File: src/rtl/branch_predict_unit_if.sv
// rtl/branch_predict_unit_if.sv - fetch lookup and execute resolve bundle for branch_predict_unit
interface branch_predict_unit_if #(
  parameter int XLEN  = 32,
  parameter int CNT_W = 16
);
  logic [XLEN-1:0]  f_pc;
  logic             f_pred_taken;
  logic             ex_valid;
  logic             flush;
  logic [XLEN-1:0]  ex_pc;
  logic [XLEN-1:0]  ex_imm;
  logic [XLEN-1:0]  rs1data;
  logic [XLEN-1:0]  rs2data;
  logic [2:0]       func3;
  logic             binst;
  logic             jal;
  logic             jalr;
  logic             ex_pred_taken;
  logic             res_valid;
  logic             pcjump;
  logic             redirect;
  logic [XLEN-1:0]  redirect_pc;
  logic [XLEN-1:0]  link_pc;
  logic             illegal;
  logic [CNT_W-1:0] br_cnt;
  logic [CNT_W-1:0] mispred_cnt;

  modport master (
    output f_pc, ex_valid, flush, ex_pc, ex_imm, rs1data, rs2data, func3,
           binst, jal, jalr, ex_pred_taken,
    input  f_pred_taken, res_valid, pcjump, redirect, redirect_pc, link_pc,
           illegal, br_cnt, mispred_cnt
  );

  modport slave (
    input  f_pc, ex_valid, flush, ex_pc, ex_imm, rs1data, rs2data, func3,
           binst, jal, jalr, ex_pred_taken,
    output f_pred_taken, res_valid, pcjump, redirect, redirect_pc, link_pc,
           illegal, br_cnt, mispred_cnt
  );
endinterface

File: src/rtl/branch_predict_unit.sv
// rtl/branch_predict_unit.sv - 2-bit BHT predictor with registered execute-stage branch resolver
module branch_predict_unit #(
  parameter int XLEN        = 32,
  parameter int BHT_ENTRIES = 64,
  parameter int IDX_LSB     = 2,
  parameter int CNT_W       = 16
) (
  input  logic               clk,
  input  logic               rst,
  branch_predict_unit_if.slave bus
);
  localparam int IDX_W = $clog2(BHT_ENTRIES);

  logic [1:0]       bht_q [BHT_ENTRIES];
  logic [IDX_W-1:0] f_idx;
  logic [IDX_W-1:0] ex_idx;

  logic             res_valid_q, res_valid_d;
  logic             pcjump_q, pcjump_d;
  logic             redirect_q, redirect_d;
  logic             illegal_q, illegal_d;
  logic [XLEN-1:0]  redirect_pc_q, redirect_pc_d;
  logic [XLEN-1:0]  link_pc_q, link_pc_d;
  logic [CNT_W-1:0] br_cnt_q, br_cnt_d;
  logic [CNT_W-1:0] mispred_cnt_q, mispred_cnt_d;
  logic             bht_we;
  logic [1:0]       bht_d;

  logic             accept;
  logic             is_jal, is_jalr, is_br;
  logic             br_illegal, br_legal;
  logic             cond;
  logic [XLEN-1:0]  link_addr, br_target, jalr_target;
  logic             unused_bits;

  // Only the index slice of the fetch PC matters for lookup.
  assign unused_bits = ^bus.f_pc;

  assign f_idx  = bus.f_pc[IDX_LSB +: IDX_W];
  assign ex_idx = bus.ex_pc[IDX_LSB +: IDX_W];
  assign bus.f_pred_taken = bht_q[f_idx][1];

  assign accept      = bus.ex_valid & ~bus.flush;
  assign is_jal      = bus.jal;
  assign is_jalr     = ~bus.jal & bus.jalr;
  assign is_br       = ~bus.jal & ~bus.jalr & bus.binst;
  assign br_illegal  = is_br & (bus.func3[2:1] == 2'b01);
  assign br_legal    = is_br & ~br_illegal;

  assign link_addr   = bus.ex_pc + XLEN'(4);
  assign br_target   = bus.ex_pc + bus.ex_imm;
  assign jalr_target = (bus.rs1data + bus.ex_imm) & ~XLEN'(1);

  always_comb begin
    cond = 1'b0;
    case (bus.func3)
      3'b000:  cond = (bus.rs1data == bus.rs2data);
      3'b001:  cond = (bus.rs1data != bus.rs2data);
      3'b100:  cond = ($signed(bus.rs1data) <  $signed(bus.rs2data));
      3'b101:  cond = ($signed(bus.rs1data) >= $signed(bus.rs2data));
      3'b110:  cond = (bus.rs1data <  bus.rs2data);
      3'b111:  cond = (bus.rs1data >= bus.rs2data);
      default: cond = 1'b0;
    endcase
  end

  always_comb begin
    res_valid_d   = 1'b0;
    pcjump_d      = 1'b0;
    redirect_d    = 1'b0;
    illegal_d     = 1'b0;
    redirect_pc_d = redirect_pc_q;
    link_pc_d     = link_pc_q;
    if (accept) begin
      res_valid_d   = 1'b1;
      link_pc_d     = link_addr;
      redirect_pc_d = link_addr;
      if (is_jal) begin
        pcjump_d      = 1'b1;
        redirect_d    = 1'b1;
        redirect_pc_d = br_target;
      end else if (is_jalr) begin
        pcjump_d      = 1'b1;
        redirect_d    = 1'b1;
        redirect_pc_d = jalr_target;
      end else if (br_illegal) begin
        illegal_d     = 1'b1;
        redirect_d    = bus.ex_pred_taken;
      end else if (br_legal) begin
        pcjump_d      = cond;
        redirect_d    = cond ^ bus.ex_pred_taken;
        redirect_pc_d = cond ? br_target : link_addr;
      end
    end
  end

  // Training and statistics only see legal branches that were actually accepted.
  always_comb begin
    bht_we        = accept & br_legal;
    bht_d         = bht_q[ex_idx];
    br_cnt_d      = br_cnt_q;
    mispred_cnt_d = mispred_cnt_q;
    if (bht_we) begin
      if (cond && bht_q[ex_idx] != 2'b11) begin
        bht_d = bht_q[ex_idx] + 2'b01;
      end else if (!cond && bht_q[ex_idx] != 2'b00) begin
        bht_d = bht_q[ex_idx] - 2'b01;
      end
      if (br_cnt_q != '1) begin
        br_cnt_d = br_cnt_q + CNT_W'(1);
      end
      if (redirect_d && mispred_cnt_q != '1) begin
        mispred_cnt_d = mispred_cnt_q + CNT_W'(1);
      end
    end
  end

  always_ff @(posedge clk) begin
    if (rst) begin
      for (int i = 0; i < BHT_ENTRIES; i++) begin
        bht_q[i] <= 2'b01;
      end
      res_valid_q   <= 1'b0;
      pcjump_q      <= 1'b0;
      redirect_q    <= 1'b0;
      illegal_q     <= 1'b0;
      redirect_pc_q <= '0;
      link_pc_q     <= '0;
      br_cnt_q      <= '0;
      mispred_cnt_q <= '0;
    end else begin
      if (bht_we) begin
        bht_q[ex_idx] <= bht_d;
      end
      res_valid_q   <= res_valid_d;
      pcjump_q      <= pcjump_d;
      redirect_q    <= redirect_d;
      illegal_q     <= illegal_d;
      redirect_pc_q <= redirect_pc_d;
      link_pc_q     <= link_pc_d;
      br_cnt_q      <= br_cnt_d;
      mispred_cnt_q <= mispred_cnt_d;
    end
  end

  assign bus.res_valid   = res_valid_q;
  assign bus.pcjump      = pcjump_q;
  assign bus.redirect    = redirect_q;
  assign bus.illegal     = illegal_q;
  assign bus.redirect_pc = redirect_pc_q;
  assign bus.link_pc     = link_pc_q;
  assign bus.br_cnt      = br_cnt_q;
  assign bus.mispred_cnt = mispred_cnt_q;
endmodule
File: src/flat_wrapper.sv
// flat-port wrapper written by rule: the top's interface ports become plain ports
module branch_predict_unit_flat 
#(
  parameter int XLEN        = 32,
  parameter int BHT_ENTRIES = 64,
  parameter int IDX_LSB     = 2,
  parameter int CNT_W       = 16
)
  (clk, rst, bus_f_pc, bus_ex_valid, bus_flush, bus_ex_pc, bus_ex_imm, bus_rs1data, bus_rs2data, bus_func3, bus_binst, bus_jal, bus_jalr, bus_ex_pred_taken, bus_f_pred_taken, bus_res_valid, bus_pcjump, bus_redirect, bus_redirect_pc, bus_link_pc, bus_illegal, bus_br_cnt, bus_mispred_cnt);
  branch_predict_unit_if #(.XLEN(XLEN), .CNT_W(CNT_W)) bus_i ();
  input  logic clk;
  input  logic rst;
  input wire logic [$bits(bus_i.f_pc)-1:0] bus_f_pc;
  input wire logic [$bits(bus_i.ex_valid)-1:0] bus_ex_valid;
  input wire logic [$bits(bus_i.flush)-1:0] bus_flush;
  input wire logic [$bits(bus_i.ex_pc)-1:0] bus_ex_pc;
  input wire logic [$bits(bus_i.ex_imm)-1:0] bus_ex_imm;
  input wire logic [$bits(bus_i.rs1data)-1:0] bus_rs1data;
  input wire logic [$bits(bus_i.rs2data)-1:0] bus_rs2data;
  input wire logic [$bits(bus_i.func3)-1:0] bus_func3;
  input wire logic [$bits(bus_i.binst)-1:0] bus_binst;
  input wire logic [$bits(bus_i.jal)-1:0] bus_jal;
  input wire logic [$bits(bus_i.jalr)-1:0] bus_jalr;
  input wire logic [$bits(bus_i.ex_pred_taken)-1:0] bus_ex_pred_taken;
  output wire logic [$bits(bus_i.f_pred_taken)-1:0] bus_f_pred_taken;
  output wire logic [$bits(bus_i.res_valid)-1:0] bus_res_valid;
  output wire logic [$bits(bus_i.pcjump)-1:0] bus_pcjump;
  output wire logic [$bits(bus_i.redirect)-1:0] bus_redirect;
  output wire logic [$bits(bus_i.redirect_pc)-1:0] bus_redirect_pc;
  output wire logic [$bits(bus_i.link_pc)-1:0] bus_link_pc;
  output wire logic [$bits(bus_i.illegal)-1:0] bus_illegal;
  output wire logic [$bits(bus_i.br_cnt)-1:0] bus_br_cnt;
  output wire logic [$bits(bus_i.mispred_cnt)-1:0] bus_mispred_cnt;
  assign bus_i.f_pc = bus_f_pc;
  assign bus_i.ex_valid = bus_ex_valid;
  assign bus_i.flush = bus_flush;
  assign bus_i.ex_pc = bus_ex_pc;
  assign bus_i.ex_imm = bus_ex_imm;
  assign bus_i.rs1data = bus_rs1data;
  assign bus_i.rs2data = bus_rs2data;
  assign bus_i.func3 = bus_func3;
  assign bus_i.binst = bus_binst;
  assign bus_i.jal = bus_jal;
  assign bus_i.jalr = bus_jalr;
  assign bus_i.ex_pred_taken = bus_ex_pred_taken;
  assign bus_f_pred_taken = bus_i.f_pred_taken;
  assign bus_res_valid = bus_i.res_valid;
  assign bus_pcjump = bus_i.pcjump;
  assign bus_redirect = bus_i.redirect;
  assign bus_redirect_pc = bus_i.redirect_pc;
  assign bus_link_pc = bus_i.link_pc;
  assign bus_illegal = bus_i.illegal;
  assign bus_br_cnt = bus_i.br_cnt;
  assign bus_mispred_cnt = bus_i.mispred_cnt;
  branch_predict_unit #(.XLEN(XLEN), .BHT_ENTRIES(BHT_ENTRIES), .IDX_LSB(IDX_LSB), .CNT_W(CNT_W)) u_core (.clk(clk), .rst(rst), .bus(bus_i));
endmodule
File: config.mk
export PLATFORM = asap7
export DESIGN_NAME = branch_predict_unit_flat
export DESIGN_NICKNAME = d
export VERILOG_FILES = /design/src/rtl/branch_predict_unit_if.sv /design/src/rtl/branch_predict_unit.sv /design/src/flat_wrapper.sv
export SDC_FILE = /design/constraint.sdc
export NUM_CORES = 1
export LEC_CHECK = 0
export BUFFER_PORTS_ARGS = -buffer_cell BUFx3_ASAP7_75t_R
export CAP_MARGIN = 0
export CORE_MARGIN = 1
export CORE_UTILIZATION = 40
export CORNER = BC
export DETAILED_ROUTE_END_ITERATION = 8
export GPL_ROUTABILITY_DRIVEN = 0
export GPL_TIMING_DRIVEN = 1
export SYNTH_ARGS = -nofsm -noshare
export SYNTH_HDL_FRONTEND = slang
export SYNTH_SLANG_ARGS = --single-unit
File: constraint.sdc
# times in ps, capacitances in fF
create_clock -name clk -period 440 [get_ports clk]
set_input_delay 22 -clock clk [delete_from_list [all_inputs] [get_ports clk]]
set_output_delay 22 -clock clk [all_outputs]
set_load 3 [all_outputs]
After elaboration in Yosys (flattened, before gate mapping)
Memories as Yosys holds them, arrays and structs flattened. Cells that the tools add are included.

Register bits: 100. Memory bits (writable): 128. Output and inout port bits: 101. Word-level logic and storage cells: 83. Memories: 1.

$add $sub $neg: 7. $lt $le $gt $ge: 4. Eq/ne operators: 11. Multiplexer cells: 28. Bitwise operators: 13. Reductions and logical operators: 11.

Memories: u_core.bht_q (depth 64, width 2, rd ports 2, clocked after memory_dff 0, wr ports 64, RTL line branch_predict_unit.sv:14) `logic [1:0] bht_q [BHT_ENTRIES];`.

Operator list (count): 2-to-1 mux 32 bit (5); adder 32 bit (2); greater-or-equal comparator 32 bit (2); less-than comparator 32 bit (2); adder 16 x 1 -> 16 bit, second input constant (2); adder 32 x 3 -> 32 bit, second input constant (1); equality test 32 bit (1); inequality test 16 bit, second input constant (2); inequality test 32 bit (1); 2-to-1 mux 1 bit (17); equality test 3 bit, second input constant (4); 2-to-1 mux 2 bit (4); AND 1 bit (7); 2-to-1 mux 6 bit (1); one-hot mux 1 bit (6 select lines) (1); NOT 1 bit (5); AND reduction 2 bit (2); OR reduction 2 bit (2); OR reduction 4 bit (1); equality test 3 x 1 -> 1 bit, second input constant (1); logical AND 1 bit (3); zero test 3 bit (1); adder 2 x 1 -> 2 bit, second input constant (1); equality test 2 x 1 -> 1 bit, second input constant (1); other kinds (5) (5).

Logic depth before layout (Yosys ltp)
Gate-level depths: netlist of run 1.

Word-level depth: 13. Gate-level depth with buffers: 15. Gate-level depth less buffers: 14.

Least setup slack after synthesis of run 1
No wires, ideal clock.

Path kind: input -> register. From: input port bus_rs1data[23]. To: memory u_core.bht_q[3][0]. Library setup time: 15.0 ps. Arrival: 322.0 ps. Data required time: 425.0 ps. Setup slack: 102.9 ps. Cell stages on the path: 14. Path buffers: 2. Cell sequence: BUFx6f -> XNOR2x1 -> AND5x1 -> AND5x2 -> AND3x4 -> AND4x1 -> XNOR2x1 -> OA33x2 -> AND2x4 -> AND2x4 -> OA211x2 -> AOI21x1 -> BUFx6f -> OA21x2.

RTL lines: from (decl) (RTL line flat_wrapper.sv:18) `input wire logic [$bits(bus_i.rs1data)-1:0] bus_rs1data;`; to (decl) (RTL line branch_predict_unit.sv:14).

Final worst setup path of run 1
From: register u_core.mispred_cnt_q[2] (netlist: u_core.bus.mispred_cnt[2]). To: register u_core.mispred_cnt_q[1] (netlist: u_core.bus.mispred_cnt[1]).

Longest elaborated chain between the ends: 3.

RTL lines: from (decl) (RTL line branch_predict_unit.sv:25) `logic [CNT_W-1:0] mispred_cnt_q, mispred_cnt_d;`; from (signal assigned) (RTL line branch_predict_unit.sv:142) `mispred_cnt_q <= mispred_cnt_d;`; inequality test 16 bit (RTL line branch_predict_unit.sv:112) `if (redirect_d && mispred_cnt_q != '1) begin`; logical AND 1 bit (RTL line branch_predict_unit.sv:112); AND reduction 2 bit (no source line).

No other way between the ends. A chain may end at the register's enable or synchronous reset.

==> results_dict.tcl, run 1 <==
set metrics [dict create \
    status "finished, final reports clean" \
    grt_max_degree 131 \
    synth_ff_type "DFFHQNx1" \
    synth_comb_area_leader "compound AO/OA/AOI/OAI gates" \
    nets 2594 \
    seq_power_share_pct 38.5 \
    htree_levels 1 \
    cp_cell_sequence "OR5x1 > OR3x1 > OR3x1 > OR3x1 > OR2x2 > OR3x1 > OR2x2 > OAI21x1 > OR3x2 > OR3x1 > AND3x1" \
    ctsRootBufferMaster "BUFx8" \
    place.port_buffers 245 \
    drtAntennaViolNets 0 \
    arrival_ps 430 \
    power_switching_uw 616 \
    overflow 0 \
    initial_utilization_pct 40.4 \
    p_per_area_nw_per_um2 7290 \
    die_area_um2 759 \
    critPathKind "reg -> reg" \
    synth.distinct_cells 49 \
    internal_power_uw 1480 \
    drv_cap 0 \
    r2r_slack_ps 66 \
    cts_inserted_buffers 14 \
    syn_to_final_growth_pct 10.2 \
    worst_slew_pin_slew_ps 317 \
    ys_seq_area_share_pct 25.5 \
    avgSynthCellArea_um2 0.116 \
    cts_sinks 228 \
    place_area_um2 279 \
    relSlewSlack_pct 0.808 \
    p_leak_uw 0.200 \
    num_rows 94 \
    cts_tree "done" \
    wl_um 6840 \
    slew_violations 0 \
    drt-initial-drc-count 501 \
    finalSetupViolCount 0 \
    worstSkewPairLatency_ps 64 \
    hp-class "in -> reg" \
    clkPwrFrac_pct 30.5 \
    dieWidth_um 27.6 \
    power_uw 2100 \
    ys_warn_count 1 \
    drtPass1Iterations 4 \
    drive_gt1_share_pct 42.1 \
    swShare_pct 29.4 \
    crit_top_cell "OR3x1" \
    synth_seq_cells 228 \
    hpwl_um 5200 \
    viasPerCell 7.67 \
    diodes 0 \
    ios 272 \
    path_max_fanout 23 \
    synth_area_leader_cell "DFFHQNx1" \
    fp.dieH_um 27.6 \
    grt_pass1_vias 18479 \
    synth_fa_ha_area_share_pct 3.27 \
    combPwrFrac_pct 31.0 \
    critical_path.max_stage_delay_ps 47 \
    end_kind "register" \
    worst_ep_required_time_ps 496 \
    grt.total_usage_pct 10.5 \
    final_util_pct 44.5 \
    place_ws_ps 55.6 \
    fin_crit_ps 374 \
    critPathLaunchType "register" \
    finalHoldViolations 0 \
    synth_xor_area_share_pct 10.9 \
    grt_pass1_wl_um 10200 \
    period_share_pct 84.9 \
    cp_top_family "simple AND/OR/NAND/NOR gates" \
    synth-simple-area-share_pct 22.3 \
    ys_async_sr_fraction_pct 0 \
    synthTopCellsByArea "DFFHQNx1, INVx1, OR3x1, XOR2x2, XNOR2x2" \
    critPathBufInv 0 \
    syn_inst 2243 \
    dr_total_vias 20431 \
    rsz0062_at_grt "false" \
    wl_per_cell_um 2.57 \
    crit_slowest_cell "DFFHQNx1" \
    drc 0 \
    postCtsSetupBuffers 0 \
    tns_ps 0 \
    cts-resized-gates 0 \
    fillers 3374 \
    clock_path_buffers 3 \
    setup_ws_ps 66.4 \
    core_um2 647 \
    syn_area_um2 261 \
    synth_top_area_share_pct 25.5 \
    synth-compound-area-share_pct 26.8 \
    fmax_mhz 2680 \
    ctsHoldBuffers 46 \
    finalClockSkew_ps 5.37 \
    synthesis.nets 2416 \
    design_area_um2 288 \
    peakVddDrop_v 0.00297 \
    clk_pin_slew_ps 14 \
]
## Yosys cell counts (all sizes together), types with 4 or more instances
library cell  instances
OR5                   4
AO32                 10
AOI211               14
AOI22                 8
OR3                 191
OA21                127
INV                 385
NOR2                 66
AO22                 21
OR4                  20
AOI221                5
AOI21                20
AO221                22
NAND2                94
XOR2                 88
BUF                 149
AO31                  5
AND4                 16
AND2                102
OAI22                51
AO21                161
AND3                 92
DFFHQN              228
MAJ                  62
XNOR2                89
OA22                 17
AND5                 18
OR2                  35
OA211                95
OAI21                32
## placed cells by master (no fill, tap or decap), types with 88 or more instances in the layout
cell and instances:
OA211x2 95, NAND2x1 94, OA21x2 127, XOR2x2 88
BUFx3 261, AND3x1 88, INVx1 384, AO21x1 105
OR3x1 190, DFFHQNx1 228, AND2x2 98
## sequential cells by signal, summed over array words and instances, names as in the netlist
register and flops:
u_core.bus.redirect 1, u_core.bus.link_pc 32, u_core.bus.br_cnt 16, u_core.bus.illegal 1, u_core.bht_q 128, u_core.bus.redirect_pc 32
u_core.bus.res_valid 1, u_core.bus.pcjump 1, u_core.bus.mispred_cnt 16
## logic make-up after synthesis
logic type / count (synthesis)
AND/OR/NAND/NOR: 641
AO/OA/AOI/OAI: 599
buffers and inverters: 534
flip-flops: 228
XOR/XNOR: 177
adder cells (fa/ha/maj): 64
## per-layer routing
metal	global-route usage (%)	routed length [µm]	vias up	part of all wire (%)
M1	-	-	7933	-
M2	25.4	2760	11227	40
M3	20.5	3180	1121	46
M4	3.18	725	150	11
M5	1.96	173	0	2.5
M6	0	0	0	0
M7	0	0	-	0
## layout make-up
type,count,area (µm²),area share (%)
clock buffer,22,5.54,1.92
clock inverter,1,0.0729,0.0253
inverter,385,16.9,5.85
multi-input combinational,1481,165,57.4
sequential,228,66.5,23.1
tap,236,6.88,2.39
timing repair buffer,311,26.8,9.30
## per-stage QoR
stage          hold WS [ps]  std cells
2_1_floorplan          26.8       2243
3_3_place_gp           40.5       2595
3_5_place_dp           40.4       2595
4_1_cts              0.0810       2664
5_1_grt                1.23       2664
6_report               3.14       2664
## power by group through the flow
stage | clock, µW | combinational (µW) | sequential (µW)
6_report | 640 | 651 | 809
3_5_place_dp | 0 | 640 | 835
3_3_place_gp | 0 | 637 | 835
5_1_grt | 666 | 675 | 808
4_1_cts | 647 | 651 | 809
2_1_floorplan | 0 | 520 | 834
## tightest hold or removal path, cell delays in order
cell and delay, ps:
BUFx2 10, BUFx3 16, XNOR2x2 21, AOI21x1 7
## path summary, 6_finish.rpt
path                                   start                    endpoint  cells past startpoint
setup / recovery   u_core.bus.mispred_cnt[2]   u_core.bus.mispred_cnt[1]                     11
hold / removal                 bus_ex_pc[14]      u_core.bus.link_pc[14]                      4
setup reg to reg   u_core.bus.mispred_cnt[2]   u_core.bus.mispred_cnt[1]                     11
hold reg to reg   u_core.bus.redirect_pc[12]  u_core.bus.redirect_pc[12]                      1
Power figures use the tool's default switching activity.
==> run 2, diff against run 1 <==
==> constraint.sdc (replaced) <==
# times in ps, capacitances in fF
create_clock -name clk -period 310 [get_ports clk]
set_input_delay 15.5 -clock clk [delete_from_list [all_inputs] [get_ports clk]]
set_output_delay 15.5 -clock clk [all_outputs]
set_load 3 [all_outputs]
==> results_dict.tcl, run 2 (synthesized netlist as in run 1, its figures left out) <==
set metrics [dict create \
    status "finished, final reports clean" \
    core_um2 647 \
    largest_reg_flops 128 \
    final_common_cell "BUFx3" \
    finalHoldViolations 0 \
    grt_max_degree 111 \
    worst_ep_required_time_ps 363 \
    syn_to_final_growth_pct 17.7 \
    hpwl_um 5540 \
    power_uw 3080 \
    hp-class "in -> reg" \
    fp.dieH_um 27.6 \
    die_area_um2 759 \
    drc 0 \
    p_leak_uw 0.220 \
    drtPass1Iterations 4 \
    critPathKind "reg -> reg" \
    critical_path.max_stage_delay_ps 38 \
    seq_power_share_pct 37.2 \
    dr_total_vias 21421 \
    final_cell_mix "BUFx3, INVx1, DFFHQNx1, OR3x1, OA21x2" \
    slew_violations 0 \
    critPathLaunchType "register" \
    rsz0062_at_grt "true" \
    grt_pass1_vias 19330 \
    swShare_pct 29.4 \
    p_per_area_nw_per_um2 10000 \
    overflow 0 \
    wl_m4_um 683 \
    clock_path_buffers 3 \
    wl_per_cell_um 2.45 \
    diodes 0 \
    ctsRootBufferMaster "BUFx8" \
    hold_depth 4 \
    nets 2794 \
    worst_slew_pin_slew_ps 265 \
    grt.total_usage_pct 10.7 \
    clkPwrFrac_pct 30.0 \
    end_kind "register" \
    period_share_pct 97.3 \
    wl_um 7020 \
    htree_levels 1 \
    finalClockSkew_ps 6.88 \
    combPwrFrac_pct 32.7 \
    dieWidth_um 27.6 \
    cp_cell_sequence "OR5x1 > OR3x1 > OR3x1 > OR3x1 > OR2x2 > OR3x1 > OR2x2 > OAI21x1 > OR3x2 > BUFx6f > OR3x1 > AND3x1" \
    crit_top_cell "OR3x1" \
    arrival_ps 355 \
    path_max_fanout 8 \
    worstSkewPairLatency_ps 65 \
    relSlewSlack_pct 17.2 \
    initial_utilization_pct 40.4 \
    num_rows 94 \
    cts_sinks 228 \
    m3_length_um 3200 \
    fmax_mhz 3320 \
    final_util_pct 47.5 \
    peakVddDrop_v 0.00619 \
    rr_worst_depth 12 \
    drv_cap 0 \
    clk_pin_slew_ps 17 \
    grt_pass1_wl_um 10500 \
    place.port_buffers 245 \
    whs_ps 3.20 \
    cts_tree "done" \
    wl_m2_um 2930 \
    cts_inserted_buffers 14 \
    drt-initial-drc-count 456 \
    internal_power_uw 2170 \
    power_switching_uw 907 \
    finalSetupViolCount 0 \
    fin_crit_ps 302 \
    fillers 3437 \
    drive_gt1_share_pct 46.6 \
    viasPerCell 7.48 \
    tns_ps 0 \
    ios 272 \
    regMostFlops "u_core.bht_q" \
    drtAntennaViolNets 0 \
    crit_slowest_cell "DFFHQNx1" \
]
[run 2: area by class of cell]
class	count	area, µm²	share of cell area [%]
timing repair buffer	511	45.6	14.8
clock inverter	2	0.452	0.147
multi-input combinational	1481	165	53.8
sequential	228	66.5	21.6
tap	236	6.88	2.24
clock buffer	22	5.54	1.80
inverter	385	16.9	5.48
[run 2: timing repair]
| item | CTS | global route |
|---|---|---|
| hold endpoints to repair | 48 | 0 |
| pin swaps | 1 | 4 |
| endpoints found under the setup margin | 3 | 4 |
| setup buffers | 1 | 3 |
| hold buffers | 64 | 0 |
| gates resized for setup | 0 | 3 |
[run 2: power groups by stage]
stage | Combinational [µW] | Sequential, µW | Clock (µW)
after global placement | 983 | 1180 | 0
final | 1010 | 1150 | 925
after CTS | 1010 | 1150 | 932
after detailed placement | 987 | 1180 | 0
after global routing | 1040 | 1150 | 959
after floorplan | 740 | 1180 | 0
[run 2: critical path, delay by kind of cell (launching register included)]
family / cells / cell delay [ps]
DFF: 1 / 38
and+or+nand+nor: 10 / 224
AOI/OAI and AO/OA: 1 / 11
buffers and inverters: 1 / 17
[run 2: worst paths after layout]
path,slack [ps],endpoint,start
max,8,u_core.bus.mispred_cnt[11],u_core.bus.mispred_cnt[4]
min,3,u_core.bus.link_pc[15],bus_ex_pc[15]
max reg2reg,8,u_core.bus.mispred_cnt[11],u_core.bus.mispred_cnt[4]
min reg2reg,40,u_core.bus.link_pc[31],u_core.bus.link_pc[31]
[run 2: stage by stage]
stage / cells / cell area, µm² / setup WS (ps)
final: 2865 / 307 / 8.37
after global routing: 2865 / 307 / -1.82
after CTS: 2862 / 307 / 2.44
after detailed placement: 2773 / 296 / -26.5
after global placement: 2773 / 296 / -25.4
after floorplan: 2243 / 262 / -19.9
[run 2: routing by layer]
layer | part of all wire, % | vias up | track usage, %
M5 | 2.9 | 2 | 2.19
M1 | - | 8337 | -
M6 | 0.043 | 0 | 0
M7 | 0 | - | 0
M4 | 9.7 | 156 | 2.61
M2 | 42 | 11724 | 26.8
M3 | 46 | 1202 | 20.8
==> run 3, diff against run 2 <==
--- a/config.mk
+++ b/config.mk
@@ -6,13 +6,14 @@
 export NUM_CORES = 1
 export LEC_CHECK = 0
 export BUFFER_PORTS_ARGS = -buffer_cell BUFx3_ASAP7_75t_R
-export CAP_MARGIN = 0
+export CAP_MARGIN = 20
 export CORE_MARGIN = 1
 export CORE_UTILIZATION = 40
 export CORNER = BC
 export DETAILED_ROUTE_END_ITERATION = 8
 export GPL_ROUTABILITY_DRIVEN = 0
 export GPL_TIMING_DRIVEN = 1
+export RECOVER_POWER = 100
 export SYNTH_ARGS = -nofsm -noshare
 export SYNTH_HDL_FRONTEND = slang
 export SYNTH_SLANG_ARGS = --single-unit
==> results_dict.tcl, run 3 (synthesized netlist as in run 1, its figures left out) <==
set metrics [dict create \
    fin_crit_ps 303 \
    worst_slew_pin_slew_ps 286 \
    m3_length_um 3210 \
    p_per_area_nw_per_um2 10000 \
    fillers 3513 \
    drtAntennaViolNets 0 \
    initial_utilization_pct 40.4 \
    arrival_ps 351 \
    hold_depth 4 \
    dp.cells 2773 \
    wl_m4_um 702 \
    register_area_um2 66.5 \
    drv_cap 0 \
    finalClockSkew_ps 6.88 \
    fmax_mhz 3300 \
    multi_input_area_um2 165 \
    drc 0 \
    dr_total_vias 21425 \
    drive_gt1_share_pct 46.5 \
    hp-class "in -> reg" \
    finalHoldViolations 0 \
    finalSetupViolCount 0 \
    clk_pin_slew_ps 17 \
    wl_m2_um 2910 \
    syn_to_final_growth_pct 16.6 \
    status "finished, final reports clean" \
    num_rows 94 \
    cts_sinks 228 \
    drt-initial-drc-count 481 \
    final_util_pct 47.1 \
    grt_pass1_wl_um 10500 \
    regMostFlops "u_core.bht_q" \
    clock_path_buffers 3 \
    final_common_cell "INVx1" \
    die_area_um2 759 \
    cp_cell_sequence "BUFx2 > XNOR2x2 > AND4x1 > AND2x2 > OA211x2 > OR3x1 > AOI211x1 > OA33x2 > AO21x1 > AND3x1 > BUFx2 > NOR2x1 > OA222x2 > AOI211x1" \
    peakVddDrop_v 0.00620 \
    r2r_end "u_core.bus.mispred_cnt[11]" \
    final_cell_mix "INVx1, BUFx3, DFFHQNx1, BUFx2, OR3x1" \
    drtPass1Iterations 4 \
    diodes 0 \
    critPathBufInv 2 \
    worstSkewPairLatency_ps 65 \
    worst_ep_required_time_ps 357 \
    ios 272 \
    critPathKind "in -> reg" \
    ctsRootBufferMaster "BUFx8" \
    dieWidth_um 27.6 \
    wl_um 7020 \
    path_max_fanout 6 \
    grt.total_usage_pct 10.7 \
    critical_path.max_stage_delay_ps 38 \
    cp_top_family "compound AO/OA/AOI/OAI gates" \
    end_kind "register" \
    wl_per_cell_um 2.45 \
    grt_max_degree 111 \
    htree_levels 1 \
    nets 2794 \
    hpwl_um 5540 \
    r2r_slack_ps 9 \
    slew_violations 0 \
    core_um2 647 \
    p_leak_uw 0.215 \
    hold_path_end "u_core.bus.link_pc[15]" \
    largest_reg_flops 128 \
    crit_slowest_cell "OA222x2" \
    worstHoldStart "bus_ex_pc[15]" \
    critPathLaunchType "input port" \
    layoutNonFillerInstCount 2865 \
    cts_tree "done" \
    viasPerCell 7.48 \
    fp.dieH_um 27.6 \
    overflow 0 \
    whs_ps 2.31 \
    r2r_start "u_core.bus.mispred_cnt[4]" \
    period_share_pct 97.9 \
    grt_pass1_vias 19330 \
    place.port_buffers 245 \
    rr_worst_depth 12 \
    relSlewSlack_pct 10.5 \
    rsz0062_at_grt "true" \
    cts_inserted_buffers 14 \
]
run 3: changes by cell type in the layout (fill, tap and decap cells not counted), moves of 2 or more:
| cell | change |
|---|---|
| AO21x2 | -2 |
| AO21x1 | +2 |
| BUFx2 | +127 |
| AND2x4 | -2 |
| BUFx3 | -117 |
| AND2x2 | +2 |
| BUFx6f | -10 |
run 3: area by class of cell:
class	instances	area share (%)
multi-input combinational	1481	54.2
sequential	228	21.8
timing repair buffer	511	14.2
inverter	385	5.53
tap	236	2.26
clock buffer	22	1.82
clock inverter	2	0.148
run 3: worst max path at each step:
stage                              start                    endpoint  cells after the start
2_1_floorplan  u_core.bus.mispred_cnt[4]  u_core.bus.mispred_cnt[12]                     12
3_3_place_gp             bus_rs1data[19]  u_core.bus.mispred_cnt[13]                     15
3_5_place_dp             bus_rs1data[19]  u_core.bus.mispred_cnt[13]                     15
4_1_cts             u_core.bus.br_cnt[4]       u_core.bus.br_cnt[14]                     11
5_1_grt        u_core.bus.mispred_cnt[0]   u_core.bus.mispred_cnt[3]                     12
6_report                 bus_rs1data[30]  u_core.bus.redirect_pc[16]                     14
run 3: tightest hold or removal path: stages:
cell     delay (ps)
BUFx3            15
XNOR2x2          19
NAND2x1           5
OA211x2          23
run 3: per-stage QoR:
stage / setup TNS, ps / total power [µW] / cell area (µm²) / setup WS [ps]
floorplan: -1825 / 1920 / 262 / -19.9
global placement: -2575 / 2170 / 296 / -25.4
detailed placement: -2874 / 2170 / 296 / -26.5
CTS: 0 / 3090 / 307 / 2.44
global route: -1.82 / 3130 / 305 / -1.82
finish: 0 / 3060 / 305 / 6.52
run 3: what timing repair did:
item                                    4_1_cts  5_1_grt
endpoints found under the setup margin        3        4
gates resized for setup                       0        3
pin swaps                                     1        4
hold buffers                                 64        0
setup buffers                                 1        3
endpoints found under the hold margin        48        0
run 3: routing by layer:
metal | track usage, % | vias to the layer above | part of all wire (%)
M6 | 0 | 0 | 0
M1 | - | 8336 | -
M3 | 20.8 | 1194 | 46
M2 | 26.8 | 11742 | 41
M7 | 0 | - | 0
M4 | 2.61 | 153 | 10
M5 | 2.19 | 0 | 2.8
run 3: report_power, final:
part | total, µW | internal, µW | switching (µW)
sequential | 1150 | 1140 | 10.9
clock | 925 | 498 | 426
combinational | 988 | 521 | 466
